`config.mk`:
```
export PLATFORM = asap7
export DESIGN_NAME = div_clk_monitor
export DESIGN_NICKNAME = d
export VERILOG_FILES = /design/src/rtl/div_clk_monitor.sv
export SDC_FILE = /design/constraint.sdc
export NUM_CORES = 1
export LEC_CHECK = 0
export ABC_AREA = 1
export BUFFER_PORTS_ARGS = -buffer_cell BUFx3_ASAP7_75t_R
export CAP_MARGIN = 20
export CORE_MARGIN = 2
export CORE_UTILIZATION = 39
export CORNER = BC
export CTS_CLUSTER_SIZE = 16
export DETAILED_ROUTE_END_ITERATION = 10
export PLACE_DENSITY = 0.6
export SYNTH_ARGS = -nofsm -noshare
export SYNTH_HDL_FRONTEND = slang
export SYNTH_SLANG_ARGS = --single-unit
```
`constraint.sdc`:
```
# times in ps, capacitances in fF
create_clock -name clk_in -period 291 [get_ports clk_in]
set_input_delay 58.2 -clock clk_in [delete_from_list [all_inputs] [get_ports clk_in]]
set_output_delay 58.2 -clock clk_in [all_outputs]
set_load 0.5 [all_outputs]
```
`src/rtl/div_clk_monitor.sv`:
```
// Three-channel divided-clock monitor: measures each mon_in period in clk_in cycles,
// locks on LOCK_CNT consecutive matches and flags loss of lock. Optional macro CLK_MON_SYNC_EN.
module div_clk_monitor #(
    parameter int EXP_P0   = 2,
    parameter int EXP_P1   = 4,
    parameter int EXP_P2   = 8,
    parameter int LOCK_CNT = 4,
    parameter int TIMEOUT  = 32
) (
    input  logic       clk_in,
    input  logic       rst,
    input  logic       en,
    input  logic [2:0] mon_in,
    input  logic       err_clr,
    output logic [2:0] lock,
    output logic [2:0] err_pulse,
    output logic [2:0] err_sticky,
    output logic [5:0] period0,
    output logic [5:0] period1,
    output logic [5:0] period2
);
    typedef enum logic [1:0] {IDLE, WAIT_EDGE, TRACK, LOCKED} state_t;

    logic [2:0] samp_src;
    logic [2:0] samp_reg;
    logic [2:0] prev_reg;
    logic [2:0] rise;

`ifdef CLK_MON_SYNC_EN
    logic [2:0] sync1_reg;
    logic [2:0] sync2_reg;

    always_ff @(posedge clk_in or negedge rst) begin
        if (!rst) begin
            sync1_reg <= '0;
            sync2_reg <= '0;
        end else begin
            sync1_reg <= mon_in;
            sync2_reg <= sync1_reg;
        end
    end
    assign samp_src = sync2_reg;
`else
    assign samp_src = mon_in;
`endif

    always_ff @(posedge clk_in or negedge rst) begin
        if (!rst) begin
            samp_reg <= '0;
            prev_reg <= '0;
        end else begin
            samp_reg <= samp_src;
            prev_reg <= samp_reg;
        end
    end
    assign rise = samp_reg & ~prev_reg;

    for (genvar gi = 0; gi < 3; gi++) begin : g_ch
        localparam int EXP_INT = (gi == 0) ? EXP_P0 : (gi == 1) ? EXP_P1 : EXP_P2;
        localparam logic [5:0] EXP = 6'(EXP_INT);

        state_t     state_reg;
        logic [5:0] cnt_reg;
        logic [3:0] match_reg;
        logic [5:0] period_reg;
        logic       lock_reg;
        logic       pulse_reg;
        logic       sticky_reg;
        logic       is_match;
        logic       timeout;
        logic       err_now;
        logic [5:0] cnt_inc;

        assign is_match = (cnt_reg == EXP);
        // Timeout fires on the edge where the counter steps onto TIMEOUT.
        assign timeout  = !rise[gi] && (cnt_reg == 6'(TIMEOUT - 1));
        assign err_now  = en && (state_reg == LOCKED) &&
                          ((rise[gi] && !is_match) || timeout);
        assign cnt_inc  = (cnt_reg == 6'(TIMEOUT)) ? cnt_reg : cnt_reg + 6'd1;

        always_ff @(posedge clk_in or negedge rst) begin
            if (!rst) begin
                state_reg  <= IDLE;
                cnt_reg    <= '0;
                match_reg  <= '0;
                period_reg <= '0;
                lock_reg   <= 1'b0;
                pulse_reg  <= 1'b0;
                sticky_reg <= 1'b0;
            end else begin
                pulse_reg  <= err_now;
                sticky_reg <= (sticky_reg & ~err_clr) | err_now;
                if (!en) begin
                    state_reg <= IDLE;
                    cnt_reg   <= '0;
                    match_reg <= '0;
                    lock_reg  <= 1'b0;
                end else begin
                    case (state_reg)
                        IDLE: state_reg <= WAIT_EDGE;
                        WAIT_EDGE: begin
                            if (rise[gi]) begin
                                state_reg <= TRACK;
                                cnt_reg   <= 6'd1;
                                match_reg <= '0;
                            end else begin
                                cnt_reg <= cnt_inc;
                            end
                        end
                        TRACK, LOCKED: begin
                            if (rise[gi]) begin
                                period_reg <= cnt_reg;
                                cnt_reg    <= 6'd1;
                                if (!is_match) begin
                                    state_reg <= TRACK;
                                    match_reg <= '0;
                                    lock_reg  <= 1'b0;
                                end else if (state_reg == TRACK) begin
                                    if (match_reg + 4'd1 == 4'(LOCK_CNT)) begin
                                        state_reg <= LOCKED;
                                        lock_reg  <= 1'b1;
                                    end
                                    match_reg <= match_reg + 4'd1;
                                end
                            end else if (timeout) begin
                                state_reg <= WAIT_EDGE;
                                cnt_reg   <= cnt_inc;
                                match_reg <= '0;
                                lock_reg  <= 1'b0;
                            end else begin
                                cnt_reg <= cnt_inc;
                            end
                        end
                        default: state_reg <= IDLE;
                    endcase
                end
            end
        end

        assign lock[gi]       = lock_reg;
        assign err_pulse[gi]  = pulse_reg;
        assign err_sticky[gi] = sticky_reg;
    end

    assign period0 = g_ch[0].period_reg;
    assign period1 = g_ch[1].period_reg;
    assign period2 = g_ch[2].period_reg;
endmodule

```
# [After elaboration in Yosys (flattened, before gate mapping)]
# Cells that the tools add are included.
# W data, S select, Z words.
[op_classes] div=0 n_lt_le_gt_ge=0 bitwise_logic=9 n_shift=0 n_reduce_logical=45 eq_ne=54 addsub=6 mux=78 mul=0
[op_table] op="$mux W4" count=18
[op_table] op="$mux W6" count=12
[op_table] op="$mux W2" count=21
[op_table] op="$reduce_and A4 Y1" count=9
[op_table] op="$ne A5 B5 Y1 const B" count=6
[op_table] op="$ne A4 B3 Y1 const B" count=6
[op_table] op="$pmux W4 S2" count=3
[op_table] op="$mux W1" count=21
[op_table] op="$add A6 B1 Y6 const B" count=3
[op_table] op="$eq A6 B5 Y1 const B" count=3
[op_table] op="$eq A6 B6 Y1 const B" count=3
[op_table] op="$ne A3 B1 Y1 const B" count=6
[op_table] op="$ne A3 B3 Y1 const B" count=6
[op_table] op="$pmux W2 S3" count=3
[op_table] op="$add A4 B1 Y4 const B" count=3
[op_table] op="$eq A2 B2 Y1 const B" count=6
[op_table] op="$eq A4 B3 Y1 const B" count=3
[op_table] op="$logic_and A1 B1 Y1" count=12
[op_table] op="$ne A4 B4 Y1 const B" count=3
[op_table] op="$reduce_and A3 Y1" count=3
[op_table] op="$reduce_or A3 Y1" count=3
[op_table] op="$eq A2 B1 Y1 const B" count=3
[op_table] op="$eq A6 B2 Y1 const B" count=1
[op_table] op="$eq A6 B3 Y1 const B" count=1
[op_table] op="other kinds (13)" count=34
[word_totals] input_bits=7 ramBits=0 memories=0 rom_bits=0 register_bits=69 wordCells=215 output_inout_bits=27 latch_bits=0

# [Longest topological paths before layout]
# Gate-level depths: netlist of run 1.
[depth] depth_word=8 mapped_depth=9 depth_no_buf=9

# [Least setup slack after synthesis of run 1]
# Ideal clock, no wire load.
[synth_timing] path_type="reg2reg" from="register g_ch[2].cnt_reg[0]" to="register g_ch[2].match_reg[0]" synth_period_minus_slack_ps=194.3 path_buffers=1 setup_slack_ps=96.7 t_required_ps=276.1 arrival_ps=179.4 setup_ps=14.9 stages_incl_launch_ff=9 cell_sequence="DFFASRHQNx1 > NOR2x1 > NAND2x1 > NOR2x1 > AO21x1 > BUFx3 > NAND2x2 > NOR2x1 > NOR2x1"
[synth_via] elab_chain_len=5 elab_cells_between_ends=10 cone_classes="eq/ne (4); mux (4); reduce/logical (2)"
[synth_rtl] element="start, declared" line_no="63" rtl="logic [5:0] cnt_reg;"
[synth_rtl] element="start signal, assigned" line_no="107" rtl="cnt_reg <= cnt_inc;"
[synth_rtl] element="start signal, assigned" line_no="127" rtl="cnt_reg <= cnt_inc;"
[synth_rtl] element="start signal, assigned" line_no="131" rtl="cnt_reg <= cnt_inc;"
[synth_rtl] element="$eq A6 B4 Y1" line_no="74" rtl="assign is_match = (cnt_reg == EXP);"
[synth_rtl] element="$mux W4" line_no="114" rtl="if (!is_match) begin"
[synth_rtl] element="$mux W4" line_no="111" rtl="if (rise[gi]) begin"
[synth_rtl] element="$pmux W4 S2" line_no="99" rtl="case (state_reg)"
[synth_rtl] element="$mux W4" line_no="93" rtl="if (!en) begin"
[synth_rtl] element="end signal, assigned" line_no="123" rtl="match_reg <= match_reg + 4'd1;"
[synth_rtl] element="end, declared" line_no="64" rtl="logic [3:0] match_reg;"
# Parallel ways exist; a longest one is shown, timed or not.
# A chain may end at the register's enable or synchronous reset.

# [Worst setup path in the final report of run 1]
[layout_timing] from="register g_ch[1].state_reg[1]" to="register g_ch[1].match_reg[2]"
[layout_via] elab_chain_len=4 elab_cells_between_ends=11 cone_classes="eq/ne (7); mux (2); reduce/logical (2)"
[layout_rtl] element="start, declared" line_no="62" rtl="state_t state_reg;"
[layout_rtl] element="start signal, assigned" line_no="83" rtl="state_reg <= IDLE;"
[layout_rtl] element="start signal, assigned" line_no="94" rtl="state_reg <= IDLE;"
[layout_rtl] element="start signal, assigned" line_no="100" rtl="IDLE: state_reg <= WAIT_EDGE;"
[layout_rtl] element="$eq A2 B2 Y1 (on tied branches)" line_no="99, 118"
[layout_rtl] element="$reduce_or A2 Y1" line_no="99"
[layout_rtl] element="$ne A5 B5 Y1 (no source line) (tied with other cells)"
[layout_rtl] element="$reduce_and A4 Y1 (no source line) / $mux W4 (equally long branches)"
[layout_rtl] element="end signal, assigned" line_no="123"
[layout_rtl] element="end, declared" line_no="64"
# Parallel ways exist; a longest one is shown, timed or not.

==> results.yml, run 1 <==
synth:
  synth_comb_area_leader: "simple AND/OR/NAND/NOR gates"
  synth_compound_gate_area_share_pct: 19.2
  ys_types: 29
  synth_xor_area_share_pct: 2.47
  syn_area_per_cell_um2: 0.129
  synthCells: 502
  syn-cell-area_um2: 64.9
  yosys.area_share.simple_pct: 28.2
  yosysWarnings: 1
  ys_seq_elements: 69
  yosysSeqAreaShare_pct: 40.3
  synthAdderAreaFrac_pct: 0
finish:
  largest_reg_flops: 18
  diodes: 0
  final_layout_size_suffix_gt1_share_pct: 17.6
  mostFrequentLayoutCell: "INVx1"
  area_delta_synth_final_pct: 13.4
  fin_nets: 599
  mostFrequentLayoutCells: "INVx1 (89), NOR2x1 (71), DFFASRHQNx1 (69), TIEHIx1 (69), NAND2x1 (51)"
cts:
  cts_hold_buf: 0
  clk_path_buf_depth: 2
  numCtsBuffers: 9
  cts_resized: 0
  cts_setup_buffers: 0
  cts_sinks: 69
  h-tree-depth: 3
  cts_tree: "built"
  clock-root-buffer: "BUFx4"
  clk_latency_ps: 47
  clk_pin_slew_worst_paths_ps: 17
setup_path:
  cp_data_arrival_time_ps: 259
  worst_setup_path_start_kind: "register"
  slowest_stage: "DFFASRHQNx1"
  required_ps: 323
  cp_cell_sequence: "INVx1 > NAND2x1 > NOR2x2 > NAND2x2 > OAI21x1 > INVx2 > NAND2x1 > OAI21x1"
  critPathCaptureType: "register"
  crit_path_max_fanout: 13
  worstSetupPathType: "reg2reg"
  cpPeakStageDelay_ps: 52
sta:
  hold_viol_final: 0
  setup_ws_ps: 64.4
  fin_tns_setup_ps: 0
  final_max_slew_viol_count: 0
  tightest_slew_ps: 165
  fmax_ghz: 4.41
  rsz0062_at_grt: "false"
  skew_ps: 3.20
  setup_viol: 0
  fin_crit_ps: 227
  layout_worst_path_cycle_share_pct: 77.9
  relSlewSlack_pct: 48.3
power_and_ir_drop:
  p_comb_share_pct: 40.7
  clkPwrFrac_pct: 23.5
  ir_drop_mv: 3.32
  p_per_area_nw_per_um2: 16600
  p_leak_nw: 35.4
  seq_power_share_pct: 35.8
  swShare_pct: 42.7
  p_switching_w: 0.000522
  internal-power_w: 0.000701
drt:
  drt_iter0_drc: 65
  drc_errors: 0
  dr.pass1.iters: 4
  wl_m3_um: 542
  wl_mm: 1.10
  ant_nets: 0
  wl_m2_um: 457
  vias: 4130
  wl_m4_um: 72
  wl_per_cell_um: 1.59
  vias_per_cell: 5.98
  routed.top_layer: "M5"
die:
  die_h_um: 16.9
  die_w_um: 16.9
  ioPinCount: 34
  rows: 47
  coreArea_um2: 162
  start_util_pct: 40.0
  die_area_um2: 286
grt:
  grt_pass1_wl_mm: 1.90
  grt_pass1_vias: 4092
  grt_use_total_pct: 4.98
  grt_max_degree: 70
  overflow: 0
outcome:
  status: "finished clean"
placed_design:
  hpwl_um: 846
  place_congestion: 0.531
  dp_slack_ps: 44.9
  io_buffers: 33
min_path:
  hold_class: "in2reg"
flow_run:
  cap_violations: 0
==> power groups by stage <==
stage | sequential [W] | clock [W] | combinational (W)
2_1_floorplan | 0.000430 | 0 | 0.000434
3_3_place_gp | 0.000446 | 0 | 0.000500
3_5_place_dp | 0.000446 | 0 | 0.000503
4_1_cts | 0.000439 | 0.000294 | 0.000504
5_1_grt | 0.000445 | 0.000305 | 0.000527
6_report | 0.000438 | 0.000287 | 0.000498
==> critical path: cells and delay by family (launching register included) <==
kind	cells	cell delay [ps]
flip-flops	1	52
AND/OR/NAND/NOR	4	87
buffers and inverters	2	37
AO/OA/AOI/OAI	2	34
==> layout make-up <==
class	instances	area (um^2)
well taps	94	2.74
repair buffers	34	2.97
clock buffers	14	1.81
inverters	97	4.37
multi-input cells	312	32.4
tie cells	69	3.02
clock inverters	2	0.146
fillers	870	88.8
flip-flops and latches	69	26.2
==> per-layer routing <==
metal  up-vias  global-route usage, %
M6           0                      0
M1        1661                      -
M2        2308                   11.3
M7           -                      0
M4          23                   1.46
M5           0                   1.61
M3         138                   9.86
==> synth_stat cells <==
cell         number  area (um^2)
AND2x2           18         1.57
AND2x4            1        0.146
AND3x1            7        0.612
AND4x1            6        0.612
AO21x1           33         2.89
AOI211x1          1        0.175
AOI21x1          23         2.68
BUFx12f           1        0.262
BUFx2            17         1.24
BUFx3             5        0.437
DFFASRHQNx1      69         26.2
INVx1            89         3.89
INVx2             7        0.408
INVx3             1       0.0729
NAND2x1          51         4.46
NAND2x2           3        0.437
NAND3x1          12         1.92
NOR2x1           71         6.21
NOR2x2            7         1.02
NOR3x1            4        0.642
OA21x2            6        0.612
OAI21x1          50         5.83
OAI22x1           2        0.292
OR2x2             2        0.175
OR3x1             1       0.0875
OR4x1             4        0.408
TIEHIx1           1       0.0437
XNOR2x2           2        0.321
XOR2x2            8         1.28
==> final timing paths <==
path                                       from                    to  cells after the start  slack, ps
min in group asynchronous                   rst            period2[4]                      1         37
min reg2reg                         samp_reg[1]           prev_reg[1]                      1         35
min                                   mon_in[0]           samp_reg[0]                      1          8
max in group asynchronous                   rst  g_ch[1].state_reg[0]                      1        218
max                        g_ch[1].state_reg[1]  g_ch[1].match_reg[2]                      8         64
max reg2reg                g_ch[1].state_reg[1]  g_ch[1].match_reg[2]                      8         64
==> metrics by stage <==
stage / std cells / hold slack [ps] / power (W) / utilization (%) / cell area, um^2
2_1_floorplan: 570 / 33.9 / 0.000865 / - / 67.9
3_3_place_gp: 675 / 35.1 / 0.000946 / 44.1 / 71.7
3_5_place_dp: 675 / 35.2 / 0.000950 / 44.1 / 71.7
4_1_cts: 691 / 5.37 / 0.00124 / 45.3 / 73.6
5_1_grt: 691 / 3.99 / 0.00128 / 45.3 / 73.6
6_report: 691 / 7.61 / 0.00122 / 45.3 / 73.6
==> cells by family (layout without fill, tap and decap cells) <==
group,after synthesis,after routing
and+or+nand+nor,187,187
AOI/OAI and AO/OA,115,115
buffers and inverters,120,147
other,1,69
xor gates and xnor gates,10,10
DFF,69,69
Note: power is estimated with default switching activity, not from simulation.
==> inputs of run 2 (changes only) <==
clock period = 220 ps   (was 291 ps; I/O delays follow)
==> results.yml, run 2 (synthesis gave the netlist of run 1 again) <==
power_and_ir_drop:
  ir_drop_mv: 4.89
  p_per_area_nw_per_um2: 21600
  p_leak_nw: 37.1
die:
  die_h_um: 16.9
  coreArea_um2: 162
  start_util_pct: 40.0
  die_area_um2: 286
  ioPinCount: 34
  rows: 47
  die_w_um: 16.9
drt:
  wl_m3_um: 545
  vias_per_cell: 5.89
  vias: 4198
  ant_nets: 0
  wl_m2_um: 468
  drt_iter0_drc: 50
  drc_errors: 0
  wl_per_cell_um: 1.56
  wl_mm: 1.12
  dr.pass1.iters: 4
  wl_m4_um: 82
cts:
  cts_tree: "built"
  cts_sinks: 69
  clk_path_buf_depth: 2
  clk_latency_ps: 49
  clock-root-buffer: "BUFx4"
  h-tree-depth: 3
  clk_pin_slew_worst_paths_ps: 17
  cts_setup_buffers: 0
  numCtsBuffers: 9
grt:
  overflow: 0
  grt_pass1_vias: 4090
  grt_max_degree: 34
  grt_use_total_pct: 5.04
  grt_pass1_wl_mm: 1.91
setup_path:
  crit_path_end: "g_ch[0].match_reg[3]"
  worstSetupPathType: "reg2reg"
  r2r_setup_slack_ps: 13
  crit_path_start: "g_ch[0].cnt_reg[0]"
  reg2reg_to: "g_ch[0].match_reg[3]"
  worstRegToRegCells: 7
  crit_path_max_fanout: 6
  critPathCaptureType: "register"
  cp_data_arrival_time_ps: 240
  required_ps: 254
  worst_setup_path_start_kind: "register"
  rr_startpoint: "g_ch[0].cnt_reg[0]"
placed_design:
  io_buffers: 33
  dp_cells: 692
  hpwl_um: 881
  place_congestion: 0.537
finish:
  mostFrequentLayoutCells: "INVx1 (89), NOR2x1 (71), DFFASRHQNx1 (69), TIEHIx1 (69), NAND2x1 (51)"
  fin_util_pct: 46.4
  mostFrequentLayoutCell: "INVx1"
  diodes: 0
  final_layout_size_suffix_gt1_share_pct: 20.5
  instances_no_fill: 713
  area_delta_synth_final_pct: 16.1
  fin_nets: 621
  largest_reg_flops: 18
sta:
  relSlewSlack_pct: 71.2
  layout_worst_path_cycle_share_pct: 94.0
  fin_tns_setup_ps: 0
  hold-worst-slack_ps: 3.75
  final_max_slew_viol_count: 0
  tightest_slew_ps: 92.3
  fin_crit_ps: 207
  hold_viol_final: 0
  skew_ps: 4.21
  rsz0062_at_grt: "false"
  fmax_ghz: 4.84
  setup_viol: 0
flow_run:
  cap_violations: 0
outcome:
  status: "finished clean"
min_path:
  hold_class: "in2reg"
[run 2: cell count changes in the layout (fill, tap and decap cells not counted), sizes merged]
cell and change:
BUF +22
[run 2: worst min path at each step]
| stage | from | endpoint | slack, ps | cells past startpoint |
|---|---|---|---|---|
| floorplan | rst | g_ch[0].cnt_reg[0] | 27 | 0 |
| global placement | samp_reg[1] | prev_reg[1] | 34 | 1 |
| detailed placement | samp_reg[1] | prev_reg[1] | 35 | 1 |
| CTS | err_clr | g_ch[2].sticky_reg | 2 | 2 |
| global route | mon_in[0] | samp_reg[0] | 0.4 | 2 |
| finish | mon_in[0] | samp_reg[0] | 4 | 2 |
[run 2: power by group]
part           leakage, nW  switching [W]  internal [W]
registers             7.29      0.0000967      0.000469
logic                 28.4       0.000430      0.000274
clock network         1.40       0.000173      0.000181
total                 37.1       0.000700      0.000925
[run 2: repair_timing]
item | in CTS | in global routing
gates resized for setup | 0 | 0
hold endpoints to repair | 3 | 3
endpoints found under the setup margin | 0 | 0
hold buffers | 3 | 2
[run 2: layout make-up]
| class | count | area [um^2] |
|---|---|---|
| fillers | 853 | 87.1 |
| clock buffers | 14 | 1.60 |
| inverters | 97 | 4.37 |
| multi-input cells | 312 | 32.4 |
| well taps | 94 | 2.74 |
| flip-flops and latches | 69 | 26.2 |
| clock inverters | 2 | 0.175 |
| tie cells | 69 | 3.02 |
| repair buffers | 56 | 4.88 |
[run 2: per-layer routing]
metal / track usage, % / up-vias / share of wire, %
M1: - / 1705 / -
M2: 11.5 / 2320 / 42
M3: 9.95 / 150 / 49
M4: 1.79 / 23 / 7.4
M5: 1.29 / 0 / 1.8
M6: 0 / 0 / 0
M7: 0 / - / 0
[run 2: worst max-delay path, cell delays in order, from the launching register on]
cell	delay, ps
DFFASRHQNx1	59
NOR2x1	32
INVx1	17
NOR2x1	15
AOI21x1	14
AOI21x1	29
NAND3x1	12
NAND2x1	10
[run 2: metrics by stage]
step	setup slack [ps]	power (W)	area, um^2
after floorplan	25.7	0.00114	67.9
after global placement	19.8	0.00128	73.2
after detailed placement	15.9	0.00128	73.2
after CTS	15.3	0.00164	75.2
after global routing	6.73	0.00169	75.3
final	13.3	0.00163	75.3
==> inputs of run 3 (changes only) <==
PLACE_DENSITY = 0.63   (was 0.6)
clock period = 172 ps   (was 220 ps; I/O delays follow)
==> results.yml, run 3 (synthesis gave the netlist of run 1 again) <==
sta:
  final_max_slew_viol_count: 0
  setup_viol: 8
  fin_crit_ps: 176
  relSlewSlack_pct: 72.7
  tightest_slew_ps: 87.2
  hold-worst-slack_ps: 3.48
  skew_ps: 3.00
  layout_worst_path_cycle_share_pct: 102
  rsz0062_at_grt: "true"
  hold_viol_final: 0
  setup_ws_ps: -4.02
  fmax_ghz: 5.68
drt:
  drt_iter0_drc: 62
  wl_mm: 1.21
  vias: 4657
  vias_per_cell: 5.74
  dr.pass1.iters: 2
  ant_nets: 0
  wl_per_cell_um: 1.48
  drc_errors: 0
finish:
  fillers: 849
  largest_reg_flops: 18
  instances_no_fill: 812
  fin_nets: 720
  final_area_um2: 85.9
  final_layout_size_suffix_gt1_share_pct: 33.8
  mostFrequentLayoutCells: "BUFx3 (131), INVx1 (84), DFFASRHQNx1 (69), TIEHIx1 (69), NOR2x1 (65)"
  mostFrequentLayoutCell: "BUFx3"
  diodes: 0
  area_delta_synth_final_pct: 32.4
power_and_ir_drop:
  p_leak_nw: 49.3
  p_switching_w: 0.000990
  clkPwrFrac_pct: 19.6
  p_comb_share_pct: 50.2
  internal-power_w: 0.00136
  seq_power_share_pct: 30.2
  p_per_area_nw_per_um2: 27400
  ir_drop_mv: 6.44
  swShare_pct: 42.1
die:
  die_w_um: 16.9
  start_util_pct: 40.0
  rows: 47
  coreArea_um2: 162
  die_area_um2: 286
  die_h_um: 16.9
  ioPinCount: 34
placed_design:
  dp_cells: 769
  place_congestion: 0.538
  dpl-instance-area_um2: 80.7
  hpwl_um: 955
  io_buffers: 33
setup_path:
  critPathCaptureType: "register"
  crit_path_start: "g_ch[2].cnt_reg[1]"
  worst_setup_path_start_kind: "register"
  rr_startpoint: "g_ch[2].cnt_reg[1]"
  worstSetupPathType: "reg2reg"
  required_ps: 206
  crit_path_max_fanout: 6
  cp_data_arrival_time_ps: 210
cts:
  clk_path_buf_depth: 2
  cts_tree: "built"
  h-tree-depth: 3
  clk_pin_slew_worst_paths_ps: 19
  clk_latency_ps: 48
  numCtsBuffers: 9
  clock-root-buffer: "BUFx4"
  cts_sinks: 69
min_path:
  hold_class: "in2async"
grt:
  grt_pass1_vias: 4578
  grt_max_degree: 33
  grt_use_total_pct: 5.44
  overflow: 0
  grt_pass1_wl_mm: 2.06
outcome:
  violations: "negative setup slack"
  status: "complete, but fails checks"
flow_run:
  cap_violations: 0
-- run 3: final timing paths --
path	depth (start not counted)	slack, ps	endpoint
max in group asynchronous	3	110	g_ch[1].match_reg[2]
max	8	-4	g_ch[2].match_reg[2]
min	2	3	period2[5]
max reg2reg	8	-4	g_ch[2].match_reg[2]
min in group clk_in	3	5	g_ch[2].sticky_reg
min reg2reg	1	35	prev_reg[1]
-- run 3: metrics by stage --
stage	power, W	util [%]	TNS [ps]	worst slack [ps]
2_1_floorplan	0.00148	-	-165	-14.4
3_3_place_gp	0.00182	49.7	-42.6	-7.98
3_5_place_dp	0.00183	49.7	-74.5	-9.91
4_1_cts	0.00234	52.1	-5.92	-1.53
5_1_grt	0.00245	52.9	-173	-10.3
6_report	0.00235	52.9	-17.2	-4.02
-- run 3: critical path, stage by stage (launching register included) --
cell	delay [ps]
DFFASRHQNx1	51
NAND2x1	18
NOR2x1	16
NAND2x2	17
NOR2x2	11
AOI21x1	11
BUFx6f	17
NAND3x1	8
NAND2x1	10
-- run 3: metal layers --
layer / part of all wire, % / track usage, % / routed length [um]
M5: 2.1 / 1.59 / 25
M7: 0 / 0 / 0
M3: 52 / 11.3 / 627
M4: 6.3 / 1.47 / 76
M2: 40 / 12.0 / 476
M6: 0 / 0 / 0
-- run 3: layout make-up --
| type | count | area [um^2] | share of cell area (%) |
|---|---|---|---|
| multi-input combinational | 312 | 33.2 | 38.7 |
| sequential | 69 | 26.2 | 30.4 |
| timing repair buffer | 155 | 14.3 | 16.7 |
| inverter | 97 | 4.45 | 5.17 |
| tie | 69 | 3.02 | 3.51 |
| tap | 94 | 2.74 | 3.19 |
| clock buffer | 11 | 1.33 | 1.54 |
| clock inverter | 5 | 0.714 | 0.831 |
-- run 3: what timing repair did --
item                       in CTS  in global routing
pin swaps                      23                 35
hold buffers                    8                  0
hold endpoints to repair       34                  0
setup buffers                  12                  9
setup endpoints to repair      23                 33
gates resized for setup         3                 12
-- run 3: power groups by stage --
stage               logic, W  clock network (W)  registers [W]
floorplan           0.000749                  0       0.000735
global placement     0.00109                  0       0.000726
detailed placement   0.00110                  0       0.000729
CTS                  0.00116           0.000471       0.000713
global route         0.00124           0.000490       0.000719
finish               0.00118           0.000461       0.000710
